### config.mk
export PLATFORM = ihp-sg13g2
export DESIGN_NAME = instr_fetch_decode_flat
export DESIGN_NICKNAME = d
export VERILOG_FILES = /design/src/rtl/cpu_isa_pkg.sv /design/src/rtl/instr_fetch_decode_if.sv /design/src/rtl/instr_field_decode.sv /design/src/rtl/instr_fetch_decode.sv /design/src/flat_wrapper.sv
export SDC_FILE = /design/constraint.sdc
export NUM_CORES = 1
export LEC_CHECK = 0
export BUFFER_PORTS_ARGS = -buffer_cell sg13g2_buf_1
export CORE_ASPECT_RATIO = 0.6
export CORE_MARGIN = 35
export CORE_UTILIZATION = 40
export DETAILED_ROUTE_END_ITERATION = 7
export GPL_TIMING_DRIVEN = 0
export PLACE_DENSITY = 0.65
export SYNTH_ARGS = -nofsm -noshare
export SYNTH_HDL_FRONTEND = slang
export SYNTH_HIERARCHICAL = 1
export SYNTH_SLANG_ARGS = --single-unit
### constraint.sdc
create_clock -name clk -period 2.39 [get_ports clk]
set_clock_uncertainty 0.05 [all_clocks]
set_input_delay 0.5975 -clock clk [delete_from_list [all_inputs] [get_ports clk]]
set_output_delay 0.5975 -clock clk [all_outputs]
set_load 0.02 [all_outputs]
### src/rtl/cpu_isa_pkg.sv
// Shared ISA definitions for the fetch/decode front end:
// opcodes, field positions, halt word, FSM encoding, decoded bundle.
package cpu_isa_pkg;

    localparam logic [3:0] OP_ADD    = 4'b0010;
    localparam logic [3:0] OP_SHIFTL = 4'b0100;
    localparam logic [3:0] OP_ADDI   = 4'b1100;
    localparam logic [3:0] OP_SUBI   = 4'b1111;

    localparam int OPC_MSB = 31;
    localparam int OPC_LSB = 28;
    localparam int DST_MSB = 27;
    localparam int DST_LSB = 23;
    localparam int S1_MSB  = 22;
    localparam int S1_LSB  = 18;
    localparam int S2_MSB  = 17;
    localparam int S2_LSB  = 13;
    localparam int IMM_MSB = 17;
    localparam int IMM_LSB = 0;

    localparam logic [31:0] HALT_WORD = 32'd0;

    typedef enum logic [1:0] {
        ST_IDLE   = 2'b00,
        ST_RUN    = 2'b01,
        ST_HALTED = 2'b10
    } fsm_state_t;

    typedef struct packed {
        logic [3:0]  opcode;
        logic [4:0]  dest;
        logic [4:0]  src1;
        logic [4:0]  src2;
        logic [17:0] imm;
        logic        is_itype;
    } dec_fields_t;

endpackage

### src/rtl/instr_fetch_decode_if.sv
// Fetch/decode bus: ROM address/data, branch redirect,
// and the valid/ready decoded-instruction channel to execute.
interface instr_fetch_decode_if #(
    parameter int ADDR_W  = 5,
    parameter int INSTR_W = 32
);
    logic [ADDR_W-1:0]  imem_addr;
    logic [INSTR_W-1:0] imem_data;
    logic               redir_valid;
    logic [ADDR_W-1:0]  redir_addr;
    logic               dec_valid;
    logic               dec_ready;
    logic [3:0]         dec_opcode;
    logic [4:0]         dec_dest;
    logic [4:0]         dec_src1;
    logic [4:0]         dec_src2;
    logic [17:0]        dec_imm;
    logic               dec_is_itype;
    logic [ADDR_W-1:0]  dec_pc;

    modport master (
        output imem_addr,
        input  imem_data,
        input  redir_valid,
        input  redir_addr,
        output dec_valid,
        input  dec_ready,
        output dec_opcode,
        output dec_dest,
        output dec_src1,
        output dec_src2,
        output dec_imm,
        output dec_is_itype,
        output dec_pc
    );

    modport slave (
        input  imem_addr,
        output imem_data,
        output redir_valid,
        output redir_addr,
        input  dec_valid,
        output dec_ready,
        input  dec_opcode,
        input  dec_dest,
        input  dec_src1,
        input  dec_src2,
        input  dec_imm,
        input  dec_is_itype,
        input  dec_pc
    );

endinterface

### src/rtl/instr_field_decode.sv
// Pure combinational split of a 32-bit instruction word into fields.
// Reused by trace/disassembly logic, so it carries no state.
module instr_field_decode
    import cpu_isa_pkg::*;
(
    input  logic [31:0] i_word,
    output dec_fields_t o_fields
);

    // Slice the fixed field layout; I-type is opcode[3:2]==2'b11
    always_comb begin
        o_fields          = '0;
        o_fields.opcode   = i_word[OPC_MSB:OPC_LSB];
        o_fields.dest     = i_word[DST_MSB:DST_LSB];
        o_fields.src1     = i_word[S1_MSB:S1_LSB];
        o_fields.src2     = i_word[S2_MSB:S2_LSB];
        o_fields.imm      = i_word[IMM_MSB:IMM_LSB];
        o_fields.is_itype = (i_word[OPC_MSB:OPC_MSB-1] == OP_ADDI[3:2]);
    end

endmodule

### src/rtl/instr_fetch_decode.sv
// Fetch/decode front end: owns the PC, reads the combinational ROM,
// registers one decoded instruction per cycle behind a valid/ready handshake.
module instr_fetch_decode
    import cpu_isa_pkg::*;
#(
    parameter int ADDR_W  = 5,
    parameter int INSTR_W = 32
) (
    input  logic              clk,
    input  logic              rst,
    input  logic              start,
    instr_fetch_decode_if.master bus,
    output logic              halted,
    output logic [ADDR_W:0]   insn_count
);

    fsm_state_t        r_state;
    fsm_state_t        w_state_n;
    logic [ADDR_W-1:0] r_pc;
    logic [ADDR_W-1:0] w_pc_n;
    dec_fields_t       r_fld;
    dec_fields_t       w_fld_n;
    dec_fields_t       w_fld;
    logic              r_dec_valid;
    logic              w_dec_valid_n;
    logic [ADDR_W-1:0] r_dec_pc;
    logic [ADDR_W-1:0] w_dec_pc_n;
    logic [ADDR_W:0]   r_count;
    logic [ADDR_W:0]   w_count_n;

    logic [INSTR_W-1:0] w_word;
    logic               w_load;
    logic               w_xfer;
    logic               w_nonzero;
    logic               w_last;

    assign w_word    = bus.imem_data;
    assign w_load    = !r_dec_valid || bus.dec_ready;
    assign w_xfer    = r_dec_valid && bus.dec_ready;
    assign w_nonzero = (w_word != HALT_WORD);
    assign w_last    = (r_pc == {ADDR_W{1'b1}});

    instr_field_decode u_dec (
        .i_word   (w_word),
        .o_fields (w_fld)
    );

    // Next state and next datapath values; everything holds by default
    always_comb begin
        w_state_n     = r_state;
        w_pc_n        = r_pc;
        w_fld_n       = r_fld;
        w_dec_valid_n = r_dec_valid;
        w_dec_pc_n    = r_dec_pc;
        w_count_n     = r_count;

        if (w_xfer && (r_count != {(ADDR_W+1){1'b1}})) begin
            w_count_n = r_count + 1'b1;
        end

        unique case (r_state)
            ST_IDLE: begin
                if (start) begin
                    w_state_n = ST_RUN;
                    w_pc_n    = '0;
                    w_count_n = '0;
                end
            end
            ST_RUN: begin
                if (bus.redir_valid) begin
                    w_dec_valid_n = 1'b0;
                    w_pc_n        = bus.redir_addr;
                end else if (w_load) begin
                    if (w_nonzero) begin
                        w_fld_n       = w_fld;
                        w_dec_pc_n    = r_pc;
                        w_dec_valid_n = 1'b1;
                        if (w_last) begin
                            w_state_n = ST_HALTED;
                        end else begin
                            w_pc_n = r_pc + 1'b1;
                        end
                    end else begin
                        w_dec_valid_n = 1'b0;
                        w_state_n     = ST_HALTED;
                    end
                end
            end
            ST_HALTED: begin
                if (w_xfer) begin
                    w_dec_valid_n = 1'b0;
                end
                if (start && !r_dec_valid) begin
                    w_state_n = ST_RUN;
                    w_pc_n    = '0;
                    w_count_n = '0;
                end
            end
            default: begin
                w_state_n = ST_IDLE;
            end
        endcase
    end

    // FSM state register
    always_ff @(posedge clk or posedge rst) begin
        if (rst) begin
            r_state <= ST_IDLE;
        end else begin
            r_state <= w_state_n;
        end
    end

    // PC, decoded output register and transfer counter
    always_ff @(posedge clk or posedge rst) begin
        if (rst) begin
            r_pc        <= '0;
            r_fld       <= '0;
            r_dec_valid <= 1'b0;
            r_dec_pc    <= '0;
            r_count     <= '0;
        end else begin
            r_pc        <= w_pc_n;
            r_fld       <= w_fld_n;
            r_dec_valid <= w_dec_valid_n;
            r_dec_pc    <= w_dec_pc_n;
            r_count     <= w_count_n;
        end
    end

    assign bus.imem_addr    = r_pc;
    assign bus.dec_valid    = r_dec_valid;
    assign bus.dec_opcode   = r_fld.opcode;
    assign bus.dec_dest     = r_fld.dest;
    assign bus.dec_src1     = r_fld.src1;
    assign bus.dec_src2     = r_fld.src2;
    assign bus.dec_imm      = r_fld.imm;
    assign bus.dec_is_itype = r_fld.is_itype;
    assign bus.dec_pc       = r_dec_pc;
    assign halted           = (r_state == ST_HALTED);
    assign insn_count       = r_count;

endmodule
### src/flat_wrapper.sv
// flat-port wrapper written by rule: the top's interface ports become plain ports
module instr_fetch_decode_flat import cpu_isa_pkg::*;
#(
    parameter int ADDR_W  = 5,
    parameter int INSTR_W = 32
)
  (clk, rst, start, halted, insn_count, bus_imem_addr, bus_imem_data, bus_redir_valid, bus_redir_addr, bus_dec_valid, bus_dec_ready, bus_dec_opcode, bus_dec_dest, bus_dec_src1, bus_dec_src2, bus_dec_imm, bus_dec_is_itype, bus_dec_pc);
  instr_fetch_decode_if #(.ADDR_W(ADDR_W), .INSTR_W(INSTR_W)) bus_i ();
  input  logic clk;
  input  logic rst;
  input  logic start;
  output logic halted;
  output logic [ADDR_W:0] insn_count;
  output wire logic [$bits(bus_i.imem_addr)-1:0] bus_imem_addr;
  input wire logic [$bits(bus_i.imem_data)-1:0] bus_imem_data;
  input wire logic [$bits(bus_i.redir_valid)-1:0] bus_redir_valid;
  input wire logic [$bits(bus_i.redir_addr)-1:0] bus_redir_addr;
  output wire logic [$bits(bus_i.dec_valid)-1:0] bus_dec_valid;
  input wire logic [$bits(bus_i.dec_ready)-1:0] bus_dec_ready;
  output wire logic [$bits(bus_i.dec_opcode)-1:0] bus_dec_opcode;
  output wire logic [$bits(bus_i.dec_dest)-1:0] bus_dec_dest;
  output wire logic [$bits(bus_i.dec_src1)-1:0] bus_dec_src1;
  output wire logic [$bits(bus_i.dec_src2)-1:0] bus_dec_src2;
  output wire logic [$bits(bus_i.dec_imm)-1:0] bus_dec_imm;
  output wire logic [$bits(bus_i.dec_is_itype)-1:0] bus_dec_is_itype;
  output wire logic [$bits(bus_i.dec_pc)-1:0] bus_dec_pc;
  assign bus_imem_addr = bus_i.imem_addr;
  assign bus_i.imem_data = bus_imem_data;
  assign bus_i.redir_valid = bus_redir_valid;
  assign bus_i.redir_addr = bus_redir_addr;
  assign bus_dec_valid = bus_i.dec_valid;
  assign bus_i.dec_ready = bus_dec_ready;
  assign bus_dec_opcode = bus_i.dec_opcode;
  assign bus_dec_dest = bus_i.dec_dest;
  assign bus_dec_src1 = bus_i.dec_src1;
  assign bus_dec_src2 = bus_i.dec_src2;
  assign bus_dec_imm = bus_i.dec_imm;
  assign bus_dec_is_itype = bus_i.dec_is_itype;
  assign bus_dec_pc = bus_i.dec_pc;
  instr_fetch_decode #(.ADDR_W(ADDR_W), .INSTR_W(INSTR_W)) u_core (.clk(clk), .rst(rst), .start(start), .bus(bus_i), .halted(halted), .insn_count(insn_count));
endmodule
-- Word level (Yosys, flattened, before mapping)
Index checks and enable logic that the tools add are counted.
- register bits after elaboration: 57
- bits in latches: 0
- bits in writable memories: 0
- memory bits (read-only): 0
- bits of input ports: 42
- output and inout bits: 56
- logic and storage cells: 64
- memories: 0
- add/sub/neg operators: 2
- multiply operators: 0
- divide/modulo/power cells: 0
- magnitude comparators: 0
- equal/unequal tests: 14
- shift-type cells: 0
- mux-type cells: 23
- bitwise logic cells: 1
- reductions and logical operators: 13
- operators with widths (operator ; number):
    $reduce_bool A32 Y1 ; 1
    $mux W5 ; 6
    $mux W6 ; 3
    $pmux W5 S3 ; 1
    $mux W2 ; 6
    $pmux W6 S2 ; 1
    $add A6 B1 Y6 const B ; 1
    $ne A2 B1 Y1 const B ; 3
    $ne A3 B2 Y1 const B ; 2
    $ne A3 B3 Y1 const B ; 2
    $ne A6 B6 Y1 const B ; 1
    $pmux W2 S3 ; 1
    $reduce_and A6 Y1 ; 1
    $add A5 B1 Y5 const B ; 1
    $eq A5 B5 Y1 const B ; 1
    $reduce_and A5 Y1 ; 1
    $eq A2 B2 Y1 const B ; 2
    $mux W1 ; 4
    $ne A2 B2 Y1 const B ; 2
    $reduce_and A4 Y1 ; 1
    $logic_and A1 B1 Y1 ; 3
    $reduce_and A3 Y1 ; 1
    $reduce_bool A3 Y1 ; 1
    $eq A2 B1 Y1 const B ; 1
    6 further kinds ; 6

-- Depth between registers and ports, before layout
Gate-level depths: netlist of the first run.
- word-level depth: 6
- depth in mapped cells: 8
- mapped depth without buffers: 5

-- Modules after synthesis
Netlist of the first run, hierarchy kept.
- modules (own cells, without submodules) (module ; times used ; cells an instance ; area each (µm²) ; seq. area each (µm²)):
    instr_fetch_decode ; 1 ; 215 ; 4657.4 ; 2792.4
    instr_field_decode ; 1 ; 38 ; 277.6 ; 0.0

-- Least setup slack after synthesis of the first run
No wires, ideal clock.
- kind: input port to flip-flop
- start point: input bus_imem_data[25]
- end point: register u_core.r_dec_pc[4] (netlist: u_core/bus.dec_pc[4])
- setup time: 0.122 ns
- arrival time: 1.444 ns
- data required time: 2.218 ns
- path slack: 0.774 ns
- cell stages on the path: 6
- buffers on the path: 2
- path through: nor4_1 -> nand4_1 -> o21ai_1 -> buf_8 -> buf_8 -> mux2_1
- cells in the longest elaborated chain, start to end: 2
- RTL lines (what ; line ; source):
    start, declared ; flat_wrapper.sv:15 ; input wire logic [$bits(bus_i.imem_data)-1:0] bus_imem_data;
    $reduce_bool A32 Y1 ; instr_fetch_decode.sv:40 ; assign w_nonzero = (w_word != HALT_WORD);
    $reduce_and A4 Y1 (no source line) ; -- ;
    end signal, assigned ; instr_fetch_decode.sv:126 ; r_dec_pc <= w_dec_pc_n;
    end, declared ; instr_fetch_decode.sv:26 ; logic [ADDR_W-1:0] r_dec_pc;
Every way passes these cells.
A chain may end at the register's enable or synchronous reset.

-- Worst setup path after layout of the first run
- start point: input bus_imem_data[14]
- end point: register u_core.r_fld (netlist bit u_core/bus.dec_dest[2])
- cells in the longest elaborated chain, start to end: 2
- RTL lines (what ; line ; source):
    $reduce_bool A32 Y1 ; instr_fetch_decode.sv:40 ;
    $reduce_and A4 Y1 (no source line) ; -- ;
    end signal, assigned ; instr_fetch_decode.sv:124 ; r_fld <= w_fld_n;
    end, declared ; instr_fetch_decode.sv:21 ; dec_fields_t r_fld;
Every way passes these cells.

==> results of run 1 <==
final timing paths:
kind                                      start  slack (ns)                       to  depth (start not counted)
max                           bus_imem_data[14]        0.27   u_core/bus.dec_dest[2]                         10
min                        u_core/bus.dec_pc[0]        0.23     u_core/bus.dec_pc[0]                          2
max reg2reg                u_core/bus.dec_valid        0.59   u_core/bus.dec_dest[2]                         10
min reg2reg                u_core/bus.dec_pc[0]        0.23     u_core/bus.dec_pc[0]                          2
max in group asynchronous                   rst        1.00    u_core/bus.dec_imm[9]                          6
min in group asynchronous                   rst        0.71  u_core/bus.imem_addr[3]                          4
metal layers:
layer | vias to the layer above | wire length [um]
Metal5 | - | 13
Metal4 | 2 | 127
Metal3 | 29 | 6380
Metal2 | 1041 | 6340
Metal1 | 1182 | -
flip-flops by register name, indices dropped and copies added, names as in the netlist:
| name | count |
|---|---|
| u_core/bus.dec_src2 | 5 |
| u_core/bus.dec_pc | 5 |
| u_core/bus.dec_opcode | 4 |
| u_core/bus.imem_addr | 5 |
| u_core/bus.dec_imm | 18 |
| u_core/bus.dec_is_itype | 1 |
| u_core/bus.dec_dest | 5 |
| u_core/bus.dec_src1 | 5 |
| u_core/insn_count | 6 |
| u_core/r_state | 2 |
| u_core/bus.dec_valid | 1 |
critical path: cells and delay by family:
family | cells | cell delay (ns)
muxes | 1 | 0.22
and+or+nand+nor | 2 | 0.40
buffers and inverters | 6 | 0.84
AOI/OAI and AO/OA | 1 | 0.17
stage by stage:
step	worst slack, ns	TNS [ns]	utilization, %
final	0.270	0	55.5
after global routing	0.117	0	55.5
after CTS	0.0513	0	55.2
after detailed placement	-0.235	-4.32	48.6
after global placement	0.0577	0	47.4
after floorplan	0.535	0	-
layout by cell type (no fill, tap or decap):
cell type,n
buf_1,156
dfrbpq_1,57
mux2_1,41
nand3_1,17
buf_16,16
inv_1,14
o21ai_1,14
nand2_1,14
nor4_1,8
nor2b_1,7
nor2_1,7
buf_8,5
nand2b_1,5
nor3_1,5
a21oi_1,5
nand4_1,4
buf_2,4
and2_1,4
a22oi_1,4
and4_1,2
or4_1,2
nor4_2,1
and3_1,1
a221oi_1,1
nand3b_1,1
or3_1,1
timing repair:
item                                    CTS  global route
gates resized for setup                   0             2
hold endpoints to repair                  0             0
endpoints found under the setup margin    0            16
setup buffers                             0             2
area by class of cell:
type                            instances  area (um2)
Timing Repair Buffer                  119         867
Fill cell                             648        5290
Buffer                                 45         396
Multi-Input combinational cell        144        1720
Clock buffer                           17         749
Inverter                                7        38.1
Clock inverter                          7        38.1
Sequential cell                        57        2790
synth_stat cells:
cell      count
a22oi_1       4
nor2_1        7
a221oi_1      1
nor2b_1       7
or3_1         1
nand3_1      17
dfrbpq_1     57
buf_1        39
and3_1        1
nor4_1        9
buf_8         4
mux2_1       41
buf_2         2
inv_1         7
nand2_1      14
nand4_1       4
nor3_1        5
nand3b_1      1
a21oi_1       5
nand2b_1      5
o21ai_1      14
and4_1        2
or4_1         2
and2_1        4
power breakdown:
group	total (mW)	switching, mW	internal (mW)
combinational	1.07	0.613	0.455
sequential	1.99	0.169	1.82
clock	1.37	0.366	1.01
total	4.43	1.15	3.29
cells by family after synthesis:
group | synth area share, %
AOI/OAI and AO/OA | 4.67
buffers and inverters | 8.79
DFF | 56.6
muxes | 15.1
and+or+nand+nor | 14.9
==> results.toml, run 1 <==
[grt]
grt.busiest_layer = "Metal2"
grt.metal3_usage_pct = 9.43
grt_usage_pct = 5.25
metal4_usage_pct = 0
metal2_usage_pct = 11.8
grt_pass1_wl_um = 18700
grt_max_degree = 17
grt-ovfl-total = 0
antenna_found_initial = 0
grt_pass1_vias = 2470

[clocking]
cts_made_buffers = 17
clkTransAtPathRegs_ns = 0.03
clockBufferDepth = 2
clock-sinks = 57
ctsHoldBuffers = 0
insertion_delay_ns = 0.29
h-tree-depth = 4
cts_tree = "built"
cts-root-buf = "buf_8"

[synthesis]
synth_top_area_share_pct = 56.6
yosys-top-cells-area = "dfrbpq_1 57%, mux2_1 15%, buf_1 5.7%, nand3_1 3.1%, o21ai_1 2.6%"
syn_avg_cell_area_um2 = 19.5
synth-seq-cells = 57
yosysTopAreaCell = "dfrbpq_1"
ys_seq_area_share_pct = 56.6
synth_cell_types = 24
netlist_instances = 253
yosys_warnings = 5
synthesis.nets = 295
syn_area_um2 = 4940

[critical_path]
startpoint_type = "primary input"
worstPathCellList = "buf_1, nor4_1, nand4_1, buf_2, o21ai_1, buf_8, buf_2, buf_8, buf_1, mux2_1"
critPathRequiredTime_ns = 2.51
cp_slowest_stage_delay_ns = 0.24
crit_path_top_delay_cell = "nor4_1"
arrival_ns = 2.24
crit_type = "in -> reg"
path_max_fanout = 8
endpoint_kind = "flop"

[place]
dpl-instance-area_um2 = 5780
place_congestion = 0.556
dp_hpwl_um = 10800
io_buffer_count = 97
dpl.cell_count = 370

[finish]
drive_gt1_share_pct = 6.57
postLayoutCellArea_um2 = 6600
finalNonFillerCells = 396
antennaDiodeCount = 0
nNetsFinal = 433
syn_to_final_growth_pct = 33.8

[die]
fp.dieW_um = 213
coreArea_um2 = 11900
dieArea_um2 = 33300
num_rows = 22
io_pins = 98
start_util_pct = 41.5
n_tap_cell = 0
die_y_um = 156

[timing]
tightest_slew_ns = 0.363
slew_headroom_pct = 85.5
rsz0062_at_grt = "no"
fin_crit_sh_pct = 88.7
layout_min_cycle_time_ns = 2.12
hold_slack_ns = 0.235
final_max_slew_viol_count = 0
setup_viol = 0
max_freq_mhz = 472
finalHoldViolCount = 0
fanout_violations = 1

[power_and_ir_drop]
leakagePower_nw = 380
peakVddDrop_mv = 7.57
p_total_mw = 4.43
cellPowerDensity_nw_per_um2 = 672

[detailed_routing]
wirelength_um = 12900
vias = 2254
ant_nets = 0
firstDrtPassIters = 4
vias_per_cell = 5.69
drt-initial-drc-count = 127
wl_per_cell_um = 32.5
drc = 0

[run]
maxCapViolations = 0

[hold_path]
holdCritPathClass = "reg -> reg"

[run_status]
violations = "fanout limit"
outcome = "finished, violations left"
(Power assumes the default switching activity.)
==> run 2, diff against run 1 <==
--- a/config.mk
+++ b/config.mk
@@ -11,7 +11,8 @@
 export CORE_UTILIZATION = 40
 export DETAILED_ROUTE_END_ITERATION = 7
 export GPL_TIMING_DRIVEN = 0
-export PLACE_DENSITY = 0.65
+export PLACE_DENSITY = 0.68
+export SLEW_MARGIN = 30
 export SYNTH_ARGS = -nofsm -noshare
 export SYNTH_HDL_FRONTEND = slang
 export SYNTH_HIERARCHICAL = 1
==> constraint.sdc (replaced) <==
create_clock -name clk -period 1.8 [get_ports clk]
set_clock_uncertainty 0.05 [all_clocks]
set_input_delay 0.45 -clock clk [delete_from_list [all_inputs] [get_ports clk]]
set_output_delay 0.45 -clock clk [all_outputs]
set_load 0.02 [all_outputs]
==> results.toml, run 2 (synthesis gave the netlist of run 1 again) <==
[critical_path]
worstPathCellList = "buf_1, nor4_1, nand4_1, buf_2, o21ai_1, buf_8, buf_4, buf_8, buf_4, mux2_1"
critPathRequiredTime_ns = 1.91
rr_worst_depth = 10
regToRegSetupSlack_ns = 0.17
endpoint_kind = "flop"
arrival_ns = 1.82
cp_slowest_stage_delay_ns = 0.19
path_max_fanout = 8
r2r-end = "u_core/bus.dec_src2[2]"
startpoint_type = "primary input"
crit_path_top_delay_cell = "mux2_1"
rr_startpoint = "u_core/bus.dec_valid"
crit_type = "in -> reg"

[finish]
largest_reg_flops = 18
layout_common_cells = "152 x buf_1, 57 x dfrbpq_1, 41 x mux2_1, 17 x nand3_1, 16 x buf_16"
drive_gt1_share_pct = 8.61
syn_to_final_growth_pct = 35.1
nNetsFinal = 432
antennaDiodeCount = 0
layout_commonest_cell = "buf_1"
num-fill-cells = 667

[place]
io_buffer_count = 97
place_congestion = 0.550
dp_hpwl_um = 10500

[timing]
setup_tns_ns = 0
slew_headroom_pct = 84.1
rsz0062_at_grt = "no"
setup_viol = 0
fin_crit_sh_pct = 94.6
hold_slack_ns = 0.229
max_freq_mhz = 588
final_max_slew_viol_count = 0
layout_min_cycle_time_ns = 1.70
finalHoldViolCount = 0
fanout_violations = 1
tightest_slew_ns = 0.398

[die]
die_y_um = 156
coreArea_um2 = 11900
num_rows = 22
dieArea_um2 = 33300
n_tap_cell = 0
fp.dieW_um = 213
io_pins = 98
start_util_pct = 41.5

[clocking]
cts-root-buf = "buf_8"
clockBufferDepth = 2
cts_made_buffers = 17
h-tree-depth = 4
insertion_delay_ns = 0.29
cts_tree = "built"
clkTransAtPathRegs_ns = 0.03
clock-sinks = 57

[run_status]
violations = "fanout limit"
outcome = "finished, violations left"

[hold_path]
holdCritPathClass = "reg -> reg"
min_to = "u_core/bus.dec_pc[0]"
whs_path_depth = 2
min_from = "u_core/bus.dec_pc[0]"

[grt]
grt_pass1_vias = 2450
grt_usage_pct = 5.21
antenna_found_initial = 0
grt-ovfl-total = 0
grt_pass1_wl_um = 18500
grt_max_degree = 17

[detailed_routing]
wl_per_cell_um = 32.8
firstDrtPassIters = 4
drc = 0
vias_per_cell = 5.66
ant_nets = 0
drt-initial-drc-count = 89
vias = 2234
wirelength_um = 13000

[power_and_ir_drop]
leakagePower_nw = 371
peakVddDrop_mv = 7.22
cellPowerDensity_nw_per_um2 = 885

[run]
maxCapViolations = 0
==> run 2: how the worst max path moves through the flow <==
| stage | start | to | slack, ns | cells after the start |
|---|---|---|---|---|
| floorplan | rst | u_core/bus.dec_dest[0] | 0.09 | 1 |
| global route | bus_imem_data[31] | u_core/bus.dec_src2[2] | 0.0008 | 10 |
| CTS | bus_imem_data[16] | u_core/bus.dec_src2[2] | 0.02 | 10 |
| global placement | rst | u_core/bus.dec_imm[16] | -0.37 | 2 |
| detailed placement | bus_imem_data[14] | u_core/bus.dec_src2[2] | -0.75 | 9 |
| finish | bus_imem_data[31] | u_core/bus.dec_src2[2] | 0.1 | 10 |
==> run 2: critical path, delay by kind of cell <==
kind / cells / cell delay, ns
and+or+nand+nor: 2 / 0.32
muxes: 1 / 0.19
buffers and inverters: 6 / 0.70
AOI/OAI and AO/OA: 1 / 0.16
==> run 2: area by class of cell <==
type,instances,area (um2),area share [%]
flip-flops and latches,57,2790,41.9
clock inverters,7,38.1,0.571
repair buffers,118,882,13.2
inverters,7,38.1,0.571
multi-input cells,144,1770,26.6
clock buffers,17,749,11.2
plain buffers,45,396,5.93
==> run 2: repair_timing <==
action	CTS	global route
setup buffers	2	0
endpoints found under the setup margin	40	20
pin swaps	1	2
hold buffers	0	0
resized for setup	7	6
==> run 2: where the power goes <==
group	switching [mW]	internal [mW]
clock	0.484	1.34
sequential	0.227	2.42
combinational	0.817	0.617
total	1.53	4.38
==> run 2: metal layers <==
metal | wire length (um) | part of all wire [%] | up-vias | global-route usage, %
Metal3 | 6470 | 50 | 18 | 9.58
Metal2 | 6420 | 50 | 1031 | 11.4
Metal4 | 68 | 0.52 | 0 | 0
Metal1 | - | - | 1185 | -
Metal5 | 0 | 0 | - | 0
==> run 2: stage by stage <==
| stage | worst slack (ns) | instance area, um2 | util [%] | instances | power (mW) |
|---|---|---|---|---|---|
| final | 0.0980 | 6670 | 56.1 | 395 | 5.90 |
| after global routing | 0.000794 | 6670 | 56.1 | 395 | 6.16 |
| after CTS | 0.0211 | 6620 | 55.7 | 395 | 5.97 |
| after detailed placement | -0.751 | 5780 | 48.6 | 369 | 4.12 |
| after global placement | -0.370 | 5640 | 47.4 | 350 | 4.05 |
| after floorplan | 0.0929 | 4940 | - | 253 | 3.53 |
==> run 3, diff against run 2 <==
--- a/config.mk
+++ b/config.mk
@@ -5,13 +5,12 @@
 export SDC_FILE = /design/constraint.sdc
 export NUM_CORES = 1
 export LEC_CHECK = 0
-export BUFFER_PORTS_ARGS = -buffer_cell sg13g2_buf_1
 export CORE_ASPECT_RATIO = 0.6
 export CORE_MARGIN = 35
 export CORE_UTILIZATION = 40
 export DETAILED_ROUTE_END_ITERATION = 7
+export DONT_BUFFER_PORTS = 1
 export GPL_TIMING_DRIVEN = 0
-export PLACE_DENSITY = 0.68
 export SLEW_MARGIN = 30
 export SYNTH_ARGS = -nofsm -noshare
 export SYNTH_HDL_FRONTEND = slang
==> results.toml, run 3 (synthesis gave the netlist of run 1 again) <==
[timing]
max_freq_mhz = 592
finalHoldViolCount = 0
setup_viol = 0
final_max_slew_viol_count = 0
rsz0062_at_grt = "no"
slew_headroom_pct = 84.5
tightest_slew_ns = 0.388
fin_crit_sh_pct = 93.9
fanout_violations = 1
layout_min_cycle_time_ns = 1.69
worst_slack_ns = 0.110

[clocking]
insertion_delay_ns = 0.29
clock-sinks = 57
h-tree-depth = 4
cts_made_buffers = 17
cts_tree = "built"
cts-root-buf = "buf_8"
clkTransAtPathRegs_ns = 0.03
clockBufferDepth = 2

[grt]
grt_pass1_vias = 2115
antenna_found_initial = 0
grt_pass1_wl_um = 17600
grt_usage_pct = 5.09
grt-ovfl-total = 0
grt_max_degree = 17

[die]
coreArea_um2 = 11900
num_rows = 22
io_pins = 98
start_util_pct = 41.5
die_y_um = 156
n_tap_cell = 0
dieArea_um2 = 33300
fp.dieW_um = 213

[power_and_ir_drop]
p_clk_share_pct = 32.2
intPower_mw = 4.21
leakagePower_nw = 421
peakVddDrop_mv = 10.4
cellPowerDensity_nw_per_um2 = 955
switching_power_mw = 1.45
power.share.sequential_pct = 54.2
combPwrFrac_pct = 13.6
sw_frac_of_total_pct = 25.7

[run_status]
violations = "fanout limit"
outcome = "finished, violations left"

[critical_path]
crit_family = "buffers and inverters"
path_max_fanout = 8
arrival_ns = 1.81
startpoint_type = "flop"
worstPathCellList = "buf_1, buf_1, nor2b_2, nor3_1, o21ai_1, buf_8, buf_4, buf_8, buf_2, mux2_1"
path_buf_inv = 6
crit_path_top_delay_cell = "dfrbpq_1"
endpoint_kind = "flop"
cp_slowest_stage_delay_ns = 0.24
crit_type = "reg -> reg"
critPathRequiredTime_ns = 1.92

[finish]
syn_to_final_growth_pct = 20.2
antennaDiodeCount = 0
layout_commonest_cell = "dfrbpq_1"
nNetsFinal = 336
largest_reg_flops = 18
utilization_pct = 49.9
layout_common_cells = "57 x dfrbpq_1, 56 x buf_1, 41 x mux2_1, 17 x nand3_1, 16 x buf_16"
drive_gt1_share_pct = 10.7

[detailed_routing]
firstDrtPassIters = 4
wl_metal4_um = 144
drt-initial-drc-count = 134
vias = 1987
wirelength_um = 12600
drc = 0
wl_per_cell_um = 42.2
ant_nets = 0
wl_metal2_um = 6290
vias_per_cell = 6.65
dr_wl_metal3_um = 6190

[place]
io_buffer_count = 0
place_congestion = 0.556
place_ws_ns = -0.671
dp_hpwl_um = 10500

[run]
maxCapViolations = 0

[hold_path]
holdCritPathClass = "in -> reg"
==> run 3: changes by cell type in the layout (fill, tap and decap cells not counted), sizes merged <==
cell | before | now
buf | 180 | 84
==> run 3: what timing repair did <==
item                                    CTS  global route
endpoints found under the setup margin   27            15
hold buffers                              0             0
gates resized for setup                   8             1
pin swaps                                 1             0
setup buffers                             2             0
==> run 3: final timing paths <==
| kind | startpoint | endpoint | slack [ns] | cells after the start |
|---|---|---|---|---|
| max in group asynchronous | rst | u_core/bus.dec_imm[15] | 0.67 | 4 |
| worst max-delay path | u_core/bus.dec_valid | u_core/bus.dec_dest[2] | 0.11 | 10 |
| min in group asynchronous | rst | u_core/insn_count[4] | 0.46 | 2 |
| worst min register to register | u_core/bus.dec_pc[2] | u_core/bus.dec_pc[2] | 0.31 | 2 |
| worst min-delay path | bus_redir_addr[0] | u_core/bus.imem_addr[0] | 0.25 | 2 |
| worst max register to register | u_core/bus.dec_valid | u_core/bus.dec_dest[2] | 0.11 | 10 |
==> run 3: power groups by stage <==
stage / Combinational (mW) / Clock [mW] / Sequential [mW]
floorplan: 0.613 / 0 / 2.92
global placement: 0.700 / 0 / 3.12
detailed placement: 0.766 / 0 / 3.13
CTS: 0.770 / 1.85 / 3.12
global route: 0.843 / 1.90 / 3.16
finish: 0.771 / 1.83 / 3.07
==> run 3: cell type report <==
cell class,instances,area (um2)
multi-input cells,144,1750
inverters,7,38.1
repair buffers,22,174
flip-flops and latches,57,2790
clock buffers,17,749
plain buffers,45,396
clock inverters,7,38.1
fillers,645,5960
==> run 3: metrics by stage <==
step	TNS [ns]	instance area, um2	power, mW	hold slack, ns	std cells
after global routing	0	5930	5.90	0.250	299
after global placement	-17.37	4940	3.82	0.304	253
after floorplan	0	4940	3.53	0.270	253
after CTS	0	5930	5.75	0.232	299
final	0	5930	5.66	0.251	299
after detailed placement	-18.97	5080	3.89	0.311	273
==> run 3: layer usage <==
layer / GRT usage, % / vias up / share of wire [%]
Metal1: - / 994 / -
Metal2: 11.7 / 951 / 50
Metal3: 8.93 / 42 / 49
Metal4: 0.0264 / 0 / 1.1
Metal5: 0 / - / 0
